==> config.mk <==
export PLATFORM = ihp-sg13g2
export DESIGN_NAME = div_result_fifo
export DESIGN_NICKNAME = d
export VERILOG_FILES = /design/src/rtl/div_result_fifo.sv
export SDC_FILE = /design/constraint.sdc
export NUM_CORES = 1
export LEC_CHECK = 0
export BUFFER_PORTS_ARGS = -buffer_cell sg13g2_buf_2
export CAP_MARGIN = 20
export CORE_UTILIZATION = 60
export CTS_CLUSTER_DIAMETER = 30
export DETAILED_ROUTE_END_ITERATION = 10
export MAX_ROUTING_LAYER = Metal4
export PLACE_DENSITY = 0.82
export RECOVER_POWER = 100
export SYNTH_ARGS = -nofsm -noshare
export SYNTH_HDL_FRONTEND = slang
export SYNTH_SLANG_ARGS = --single-unit
export TNS_END_PERCENT = 5
==> constraint.sdc <==
create_clock -name clk -period 1.6 [get_ports clk]
set_input_delay 0.24 -clock clk [delete_from_list [all_inputs] [get_ports clk]]
set_output_delay 0.24 -clock clk [all_outputs]
set_load 0.02 [all_outputs]
==> src/rtl/div_result_fifo.sv <==
// div_result_fifo: result buffer behind the divider/modulo unit.
// The divider cannot be stalled, so every returning result is captured into a
// small FIFO. The FIFO is drained by a ready/valid consumer. An in-flight
// counter plus the FIFO occupancy produce a credit, which keeps the issuer from
// starting a divide whose result would find no free slot.
module div_result_fifo #(
    parameter int DEPTH        = 8,   // power of two, >= 2
    parameter int DATA_W       = 32,
    parameter int MAX_INFLIGHT = 8
) (
    input  logic                     clk,
    input  logic                     reset,       // async, active low
    input  logic                     issue,
    output logic                     credit_ok,
    input  logic                     div_valid,
    input  logic                     div_mode,
    input  logic [DATA_W-1:0]        div_result,
    output logic                     out_valid,
    input  logic                     out_ready,
    output logic                     out_mode,
    output logic [DATA_W-1:0]        out_data,
    output logic [$clog2(DEPTH):0]   count,
    output logic                     overflow,
    input  logic                     clear_ovf
);

    localparam int PTR_W = $clog2(DEPTH);
    localparam int CNT_W = PTR_W + 1;
    localparam int IF_W  = $clog2(MAX_INFLIGHT + 1);
    localparam int SUM_W = ((CNT_W > IF_W) ? CNT_W : IF_W) + 1;

    localparam logic [CNT_W-1:0] DEPTH_C   = CNT_W'(DEPTH);
    localparam logic [IF_W-1:0]  MAX_IF_C  = IF_W'(MAX_INFLIGHT);
    localparam logic [SUM_W-1:0] DEPTH_SUM = SUM_W'(DEPTH);

    typedef struct packed {
        logic              mode;
        logic [DATA_W-1:0] data;
    } entry_t;

    entry_t           mem [DEPTH];
    entry_t           head;
    logic [PTR_W-1:0] wr_ptr;
    logic [PTR_W-1:0] rd_ptr;
    logic [IF_W-1:0]  inflight;
    logic [SUM_W-1:0] occupancy;

    logic full;
    logic pop;
    logic push;
    logic drop;

    // Full/empty come from count alone; the pointers are equal in both cases.
    assign full = (count == DEPTH_C);
    assign pop  = out_valid & out_ready;
    // A pop in the same cycle frees the slot the push needs, even when full.
    assign push = div_valid & (~full | pop);
    assign drop = div_valid & full & ~pop;

    // Head is read straight from registered storage: no same-cycle bypass.
    assign head      = mem[rd_ptr];
    assign out_valid = (count != '0);
    assign out_data  = out_valid ? head.data : '0;
    assign out_mode  = out_valid ? head.mode : 1'b0;

    // Credit looks at registered state only; a pop this cycle is not counted.
    assign occupancy = SUM_W'(count) + SUM_W'(inflight);
    assign credit_ok = (occupancy < DEPTH_SUM) && (inflight < MAX_IF_C);

    // Storage write; contents need no reset since count gates visibility.
    always_ff @(posedge clk) begin
        if (push)
            mem[wr_ptr] <= '{mode: div_mode, data: div_result};
    end

    // Pointers wrap naturally because DEPTH is a power of two.
    always_ff @(posedge clk or negedge reset) begin
        if (!reset) begin
            wr_ptr <= '0;
            rd_ptr <= '0;
        end else begin
            if (push) wr_ptr <= wr_ptr + PTR_W'(1);
            if (pop)  rd_ptr <= rd_ptr + PTR_W'(1);
        end
    end

    // Occupancy: push-only increments, pop-only decrements, both hold.
    always_ff @(posedge clk or negedge reset) begin
        if (!reset) begin
            count <= '0;
        end else begin
            unique case ({push, pop})
                2'b10:   count <= count + CNT_W'(1);
                2'b01:   count <= count - CNT_W'(1);
                default: count <= count;
            endcase
        end
    end

    // Sticky drop flag; a new drop beats a clear in the same cycle.
    always_ff @(posedge clk or negedge reset) begin
        if (!reset)
            overflow <= 1'b0;
        else if (drop)
            overflow <= 1'b1;
        else if (clear_ovf)
            overflow <= 1'b0;
    end

    // Ops inside the divider, saturating at both ends. A stray result after
    // reset still gets buffered but leaves the counter at zero.
    always_ff @(posedge clk or negedge reset) begin
        if (!reset) begin
            inflight <= '0;
        end else begin
            unique case ({issue, div_valid})
                2'b10:   if (inflight != MAX_IF_C) inflight <= inflight + IF_W'(1);
                2'b01:   if (inflight != '0)       inflight <= inflight - IF_W'(1);
                default: inflight <= inflight;
            endcase
        end
    end

endmodule
==> flow_summary.yaml, run 1 <==
floorplanning:
  fp.dieH_um: 238
  dieArea_mm2: 0.0568
  num_io_pins: 79
  initial_core_util_pct: 61.1
  die_w_um: 238
  core_area_mm2: 0.0406
  tap_cells: 0
  num_rows: 53
route:
  wl_per_cell_um: 31.5
  drc: 0
  route.metal4.wl_um: 754
  first_iter_violations: 380
  top_layer_used: "Metal4"
  antenna_left: 0
  wl_metal3_um: 17900
  vias: 8007
  wl_metal2_um: 24600
  drt_wl_total_um: 43300
  vias_per_cell: 5.83
  drtPass1Iterations: 4
grt:
  grt_use_total_pct: 14.0
  antenna_found_initial: 0
  grt_overflow: 0
  grt_pass1_vias: 8901
  grt_pass1_wl_um: 67300
  grt_max_degree: 17
sta:
  setup_viol: 35
  hold_violations: 0
  grt_setup_unrepaired: "true"
  tightestPinTransition_ns: 0.341
  setup_ws_ns: -0.0508
  fmax_ghz: 0.606
  drv_fanout: 1
  post-route-min-period_ns: 1.65
  final.setup.tns_ns: -0.583
  fin_skew_ns: 0.00694
  fin_crit_sh_pct: 103
  maxSlewHeadroom_pct: 86.4
  drv_slew: 0
synthesis:
  synth_cell_types: 35
  yosysWarnings: 1
  yosys.area.top_type: "dfrbpq_1"
  syn_area_mm2: 0.0248
  netlist_top_cells_count: "dfrbpq_1 (279), mux2_1 (265), mux4_1 (66)"
  synth_area_leaders: "dfrbpq_1 (55%), mux2_1 (19%), mux4_1 (10%)"
  yosysMostFrequentCell: "dfrbpq_1"
  yosys.area.top_type_share_pct: 55.1
  ys.flop_type: "dfrbpq_1"
  avgSynthCellArea_um2: 28.0
  yosysSeqAreaShare_pct: 55.1
  synth_cells: 887
  ys_seq_elements: 279
cts:
  clk_latency_ns: 0.40
  cts_made_buffers: 94
  cts_sinks: 279
  root_buffer: "buf_8"
  path_clk_slew_ns: 0.02
  cts_max_path_buffers: 3
  cts_max_level: 4
  tritoncts: "done"
outcome:
  outcome: "finished, violations left"
  violations: "fanout limit, setup timing"
critical_path:
  timing.rr.start: "count[0]$_DFFE_PN0P_"
  start_kind: "flip-flop"
  r2r_slack_ns: -0.01
  r2r-end: "mem[5][10]$_DFFE_PP_"
  crit_fanout: 7
  crit_arrival_ns: 1.41
  crit_type: "flip-flop to output port"
  end_kind: "output port"
  r2r_cells: 7
  required_ns: 1.36
min_path:
  hp-class: "input pin to flip-flop"
  min_path_cells: 3
  hold_path_startpoint: "out_ready"
  hold-path-endpoint: "rd_ptr[0]$_DFFE_PN0P_"
finish:
  n_antenna_cell: 0
  area_growth_syn_to_layout_pct: 27.3
  final_nets: 1359
  drive_gt1_share_pct: 20.3
  nFillCells: 1342
  final_cell_area_mm2: 0.0316
  utilization_pct: 77.8
power:
  ir_worst_vdd_mv: 23.8
  total_power_mw: 38.3
  power.density_mw_per_mm2: 1210
  p_leak_nw: 902
placement:
  numPortBuffers: 78
  hpwl_um: 28800
  placed_area_mm2: 0.0262
  gp_congestion: 0.600
  dp_slack_ns: 0.113
flow_run:
  drv_cap: 0
## stage by stage
step	instances	hold slack, ns
after floorplan	1150	0.269
after global placement	1218	0.281
after detailed placement	1218	0.289
after CTS	1373	0.0454
after global routing	1373	0.0603
final	1373	0.0840
## metal layers
| layer | vias up | GRT usage (%) |
|---|---|---|
| Metal5 | - | - |
| Metal4 | 0 | 0.152 |
| Metal3 | 112 | 15.2 |
| Metal2 | 3738 | 26.3 |
| Metal1 | 4157 | - |
## area by class of cell
type / instances / area (µm²) / share of cell area [%]
clock buffer: 110 / 4710 / 14.9
clock inverter: 39 / 288 / 0.914
inverter: 37 / 205 / 0.649
multi-input combinational: 464 / 8660 / 27.4
sequential: 279 / 13700 / 43.3
tie: 264 / 1920 / 6.07
timing repair buffer: 180 / 2120 / 6.72
## worst max path at each step
stage,startpoint,to,cells after the start
after CTS,count[0]$_DFFE_PN0P_,out_data[19],7
after global routing,count[1]$_DFFE_PN0P_,out_data[12],8
final,count[2]$_DFFE_PN0P_,out_data[12],8
after global placement,out_ready,mem[6][0]$_DFFE_PP_,8
after detailed placement,out_ready,mem[6][12]$_DFFE_PP_,8
after floorplan,count[1]$_DFFE_PN0P_,out_data[0],8
## layout by cell type (no fill, tap or decap), types with 5 or more instances in the layout
master and n:
dfrbpq_1 273, mux2_1 265, tiehi 264, buf_16 102, buf_2 93, mux4_1 66, inv_1 50, buf_1 48
buf_8 36, a22oi_1 35, inv_2 17, nor3_1 12, nor2_1 10, nand2b_1 10, a21oi_1 10, o21ai_1 10
buf_4 10, inv_4 9, nand2_1 7, nand3_1 7, dfrbpq_2 6, and2_1 5
## report_power, final
part	internal, mW	switching (mW)
Combinational	5.89	4.08
Clock	9.48	3.29
Sequential	14.2	1.35
Total	29.6	8.73
## flip-flops by register name, indices dropped and copies added, names as in the netlist
register and cells:
count 4, inflight 4, mem 264, overflow 1, rd_ptr 3, wr_ptr 3
## repair_timing
action                                  4_1_cts  5_1_grt
hold buffers                                  1        0
endpoints found under the setup margin       33       34
pin swaps                                     7        7
resized for setup                            55        6
hold endpoints to repair                      1        0
setup buffers                                 5        0
## cell families after synthesis
kind of cell,Yosys count,share of synthesized area [%]
mux,331,29.5
flops,279,55.1
buf+inv,143,9.70
simple gates,70,2.90
compound gates,59,2.48
xor+xnor,4,0.234
other cells,1,0.0293
## worst max-delay path, cell delays in order (launching register included)
cell and delay, ns:
dfrbpq_2 0.18, or4_1 0.24, nor2b_2 0.11, buf_4 0.10, buf_8 0.09, buf_1 0.07, a22oi_1 0.08, inv_1 0.07
buf_8 0.08
Note: power is estimated with default switching activity, not from simulation.
==> run 2, diff against run 1 <==
CORE_UTILIZATION = 25   (was 60)
PLACE_DENSITY = 0.44   (was 0.82)
SETUP_SLACK_MARGIN = 0.3   (was default)
==> flow_summary.yaml, run 2 (same netlist as run 1, synthesis figures left out) <==
floorplanning:
  die_w_um: 350
  tap_cells: 0
  initial_core_util_pct: 25.4
  fp.dieH_um: 350
  dieArea_mm2: 0.122
  core_area_mm2: 0.0975
  num_io_pins: 79
  num_rows: 82
sta:
  fmax_ghz: 0.603
  post-route-min-period_ns: 1.66
  drv_fanout: 1
  fin_hold_ws_ns: 0.164
  drv_slew: 0
  final.setup.tns_ns: -0.593
  fin_skew_ns: 0.00501
  tightestPinTransition_ns: 0.367
  setup_ws_ns: -0.0585
  maxSlewHeadroom_pct: 85.3
  fin_crit_sh_pct: 104
  hold_violations: 0
  grt_setup_unrepaired: "true"
  setup_viol: 24
outcome:
  violations: "fanout limit, setup timing"
  outcome: "finished, violations left"
critical_path:
  path_common_cell: "buf_8"
  max_stage_delay_ns: 0.25
  timing.rr.start: "count[3]$_DFFE_PN0P_"
  path_cells: "or4_1, and2_2, buf_8, buf_16, a22oi_1, inv_1, buf_8"
  critical-path-top-delay-family: "simple AND/OR/NAND/NOR gates"
  cpMaxStageDelayCell: "or4_1"
  crit_fanout: 5
  start_kind: "flip-flop"
  crit_arrival_ns: 1.42
  required_ns: 1.36
  r2r_cells: 8
  crit_type: "flip-flop to output port"
  r2r_slack_ns: 0.03
  cp.buffers_inverters: 4
  end_kind: "output port"
  r2r-end: "mem[7][21]$_DFFE_PP_"
finish:
  final_nets: 1409
  final_cell_area_mm2: 0.0343
  n_antenna_cell: 0
  drive_gt1_share_pct: 23.8
  largest_reg_flops: 264
  final_common_cell: "dfrbpq_1"
  largest_registers: "mem: 264 flops, count: 4 flops, inflight: 4 flops"
  largest_register: "mem"
  area_growth_syn_to_layout_pct: 38.4
  final_cell_mix: "dfrbpq_1 (273), mux2_1 (265), tiehi (264)"
cts:
  clk_latency_ns: 0.33
  cts_max_level: 4
  cts_made_buffers: 114
  cts_max_path_buffers: 3
  tritoncts: "done"
  path_clk_slew_ns: 0.02
  root_buffer: "buf_16"
  cts_sinks: 279
placement:
  dp_slack_ns: -0.130
  gp_congestion: 0.565
  placed_area_mm2: 0.0265
  numPortBuffers: 78
  hpwl_um: 33100
route:
  wl_per_cell_um: 31.8
  vias: 7886
  drc: 0
  drtPass1Iterations: 4
  first_iter_violations: 222
  vias_per_cell: 5.42
  antenna_left: 0
  drt_wl_total_um: 46300
grt:
  grt_pass1_vias: 9188
  antenna_found_initial: 0
  grt_pass1_wl_um: 69600
  grt_use_total_pct: 6.92
  grt_overflow: 0
  grt_max_degree: 17
flow_run:
  drv_cap: 0
power:
  ir_worst_vdd_mv: 12.2
  power.density_mw_per_mm2: 1250
  p_leak_nw: 4300
min_path:
  hold-path-endpoint: "mem[7][8]$_DFFE_PP_"
  min_path_cells: 2
  hold_path_startpoint: "div_result[8]"
  hp-class: "input pin to flip-flop"
## run 2: cell types whose count changed in the layout (fill, tap and decap cells not counted), moves of 2 or more
cell,previous run,this run
inv_1,50,66
buf_1,48,46
inv_2,17,27
buf_8,36,53
inv_4,9,0
buf_16,102,153
## run 2: metrics by stage
stage | total power, mW | cells | util (%)
detailed placement | 25.3 | 1233 | 27.2
floorplan | 22.6 | 1150 | -
finish | 42.9 | 1456 | 35.2
global placement | 25.3 | 1232 | 27.2
global route | 44.7 | 1456 | 35.2
CTS | 43.0 | 1448 | 35.0
## run 2: worst max-delay path by stage
| stage | cells after the start | startpoint | slack (ns) | endpoint |
|---|---|---|---|---|
| 6_report | 7 | count[2]$_DFFE_PN0P_ | -0.06 | out_data[13] |
| 5_1_grt | 7 | count[3]$_DFFE_PN0P_ | -0.21 | out_data[14] |
| 4_1_cts | 7 | count[3]$_DFFE_PN0P_ | -0.17 | out_data[14] |
| 3_5_place_dp | 8 | rd_ptr[0]$_DFFE_PN0P_ | -0.13 | out_data[30] |
| 3_3_place_gp | 7 | count[1]$_DFFE_PN0P_ | 0.05 | out_data[13] |
| 2_1_floorplan | 8 | count[1]$_DFFE_PN0P_ | 0.32 | out_data[0] |
## run 2: repair_timing
item	4_1_cts	5_1_grt
setup buffers	12	8
endpoints found under the hold margin	1	0
hold buffers	1	0
pin swaps	19	16
gates resized for setup	121	47
endpoints found under the setup margin	228	254
## run 2: power breakdown
| part | total, mW | internal (mW) | switching [mW] |
|---|---|---|---|
| Clock | 16.4 | 12.5 | 3.89 |
| Combinational | 11.0 | 6.76 | 4.25 |
| Sequential | 15.4 | 14.2 | 1.21 |
| Total | 42.9 | 33.5 | 9.35 |
## run 2: layout make-up
type / instances / area (µm²)
fillers: 5915 / 63100
flip-flops and latches: 279 / 13700
multi-input cells: 464 / 8650
clock buffers: 146 / 6250
repair buffers: 210 / 3280
tie cells: 264 / 1920
clock inverters: 56 / 352
inverters: 37 / 203
## run 2: per-layer routing
layer | routed length (µm) | global-route usage, %
Metal5 | 0 | -
Metal4 | 68 | 0
Metal3 | 22000 | 8.85
Metal2 | 24200 | 11.4
==> run 3, diff against run 2 <==
CORE_UTILIZATION = 40   (was 25)
PLACE_DENSITY = 0.62   (was 0.44)
==> flow_summary.yaml, run 3 (same netlist as run 1, synthesis figures left out) <==
floorplanning:
  fp.dieH_um: 284
  initial_core_util_pct: 40.6
  dieArea_mm2: 0.0806
  num_rows: 65
  num_io_pins: 79
  core_area_mm2: 0.0611
  tap_cells: 0
  die_w_um: 284
power:
  power.density_mw_per_mm2: 1210
  power_switching_mw: 8.89
  p_sw_share_pct: 21.9
  clkPwrFrac_pct: 35.8
  p_leak_nw: 2080
  pwr-share-comb_pct: 26.1
  seqPwrFrac_pct: 38.1
  ir_worst_vdd_mv: 11.8
  intPower_mw: 31.6
finish:
  largest_registers: "mem: 264 flops, count: 4 flops, inflight: 4 flops"
  area_growth_syn_to_layout_pct: 34.9
  multiInputGateArea_mm2: 0.00867
  final_common_cell: "dfrbpq_1"
  regArea_mm2: 0.0137
  largest_register: "mem"
  final_cell_mix: "dfrbpq_1 (274), mux2_1 (265), tiehi (264)"
  drive_gt1_share_pct: 23.1
  nFillCells: 3019
  n_antenna_cell: 0
  largest_reg_flops: 264
  final_nets: 1377
  final_cell_count_no_fill: 1410
critical_path:
  r2r-end: "mem[0][22]$_DFFE_PP_"
  end_kind: "output port"
  r2r_cells: 7
  required_ns: 1.36
  timing.rr.start: "count[3]$_DFFE_PN0P_"
  crit_arrival_ns: 1.46
  crit_fanout: 8
  max_stage_delay_ns: 0.23
  crit_type: "flip-flop to output port"
  r2r_slack_ns: -0.03
  start_kind: "flip-flop"
  worstSetupStartpoint: "count[0]$_DFFE_PN0P_"
  cpMaxStageDelayCell: "or4_1"
  path_common_cell: "buf_16"
  crit_end: "out_data[9]"
  path_cells: "or4_1, and2_2, buf_16, buf_8, buf_16, a22oi_1, inv_1, buf_2"
sta:
  fin_crit_sh_pct: 106
  post-route-min-period_ns: 1.70
  fmax_ghz: 0.587
  drv_fanout: 1
  hold_violations: 0
  tightestPinTransition_ns: 0.422
  drv_slew: 0
  maxSlewHeadroom_pct: 83.2
  setup_ws_ns: -0.103
  fin_skew_ns: 0.0175
  fin_hold_ws_ns: 0.0716
  grt_setup_unrepaired: "true"
  setup_viol: 46
placement:
  hpwl_um: 29400
  dp_slack_ns: 0.153
  numPortBuffers: 78
  dpl.cell_count: 1216
  gp_congestion: 0.571
flow_run:
  drv_cap: 0
cts:
  tritoncts: "done"
  cts_made_buffers: 107
  clk_latency_ns: 0.41
  cts_max_level: 4
  root_buffer: "buf_8"
  cts_sinks: 279
  cts_max_path_buffers: 3
  path_clk_slew_ns: 0.02
route:
  drc: 0
  wl_per_cell_um: 30.2
  vias: 7738
  vias_per_cell: 5.49
  drt_wl_total_um: 42600
  first_iter_violations: 263
  drtPass1Iterations: 4
  antenna_left: 0
grt:
  antenna_found_initial: 0
  grt_use_total_pct: 9.61
  grt_pass1_vias: 8853
  grt_max_degree: 17
  grt_overflow: 0
  grt_pass1_wl_um: 65200
min_path:
  hp-class: "input pin to flip-flop"
outcome:
  outcome: "finished, violations left"
  violations: "fanout limit, setup timing"
run 3: power by group through the flow:
stage                     clock, mW  sequential (mW)  combinational (mW)
after floorplan                   0             15.0                7.58
after global placement            0             15.4                9.38
after detailed placement          0             15.5                9.43
after CTS                      14.6             15.5                10.4
after global routing           15.0             15.7                11.4
final                          14.5             15.4                10.6
run 3: worst max-delay path: cells and delay by family, from the launching register on:
kind            cells  cell delay, ns
compound gates      1            0.12
buf+inv             5            0.40
flops               1            0.17
simple gates        2            0.36
run 3: area by class of cell:
class                   instances  area share (%)
repair buffers                185            9.54
clock inverters                54            1.08
tie cells                     264            5.73
multi-input cells             464            25.9
clock buffers                 127            16.2
flip-flops and latches        279            40.9
inverters                      37           0.618
run 3: how the worst min path moves through the flow:
stage / start / end / slack, ns / depth (start not counted)
2_1_floorplan: rd_ptr[2]$_DFFE_PN0P_ / rd_ptr[2]$_DFFE_PN0P_ / 0.27 / 1
3_3_place_gp: overflow$_DFFE_PN0P_ / overflow$_DFFE_PN0P_ / 0.28 / 2
3_5_place_dp: overflow$_DFFE_PN0P_ / overflow$_DFFE_PN0P_ / 0.28 / 2
4_1_cts: out_ready / rd_ptr[1]$_DFFE_PN0P_ / 0.04 / 3
5_1_grt: div_result[29] / mem[7][29]$_DFFE_PP_ / 0.008 / 2
6_report: div_valid / wr_ptr[1]$_DFFE_PN0P_ / 0.07 / 3
run 3: timing repair:
item,CTS,global route
resized for setup,100,58
setup endpoints to repair,191,248
endpoints found under the hold margin,1,0
pin swaps,18,12
setup buffers,10,2
hold buffers,1,0
run 3: stage by stage:
stage / TNS (ns) / total power [mW] / utilization, % / area, µm²
after floorplan: 0 / 22.6 / - / 26700
after global placement: 0 / 24.8 / 43.2 / 26400
after detailed placement: 0 / 24.9 / 43.2 / 26400
after CTS: -3.89 / 40.5 / 54.1 / 33000
after global routing: -24.07 / 42.1 / 54.8 / 33500
final: -1.87 / 40.5 / 54.8 / 33500
run 3: metal layers:
layer   up-vias  routed length, µm  track usage, %
Metal5        -                  0               -
Metal4        0                243               0
Metal3       32              19000            11.5
Metal2     3488              23300            16.8
Metal1     4218                  -               -
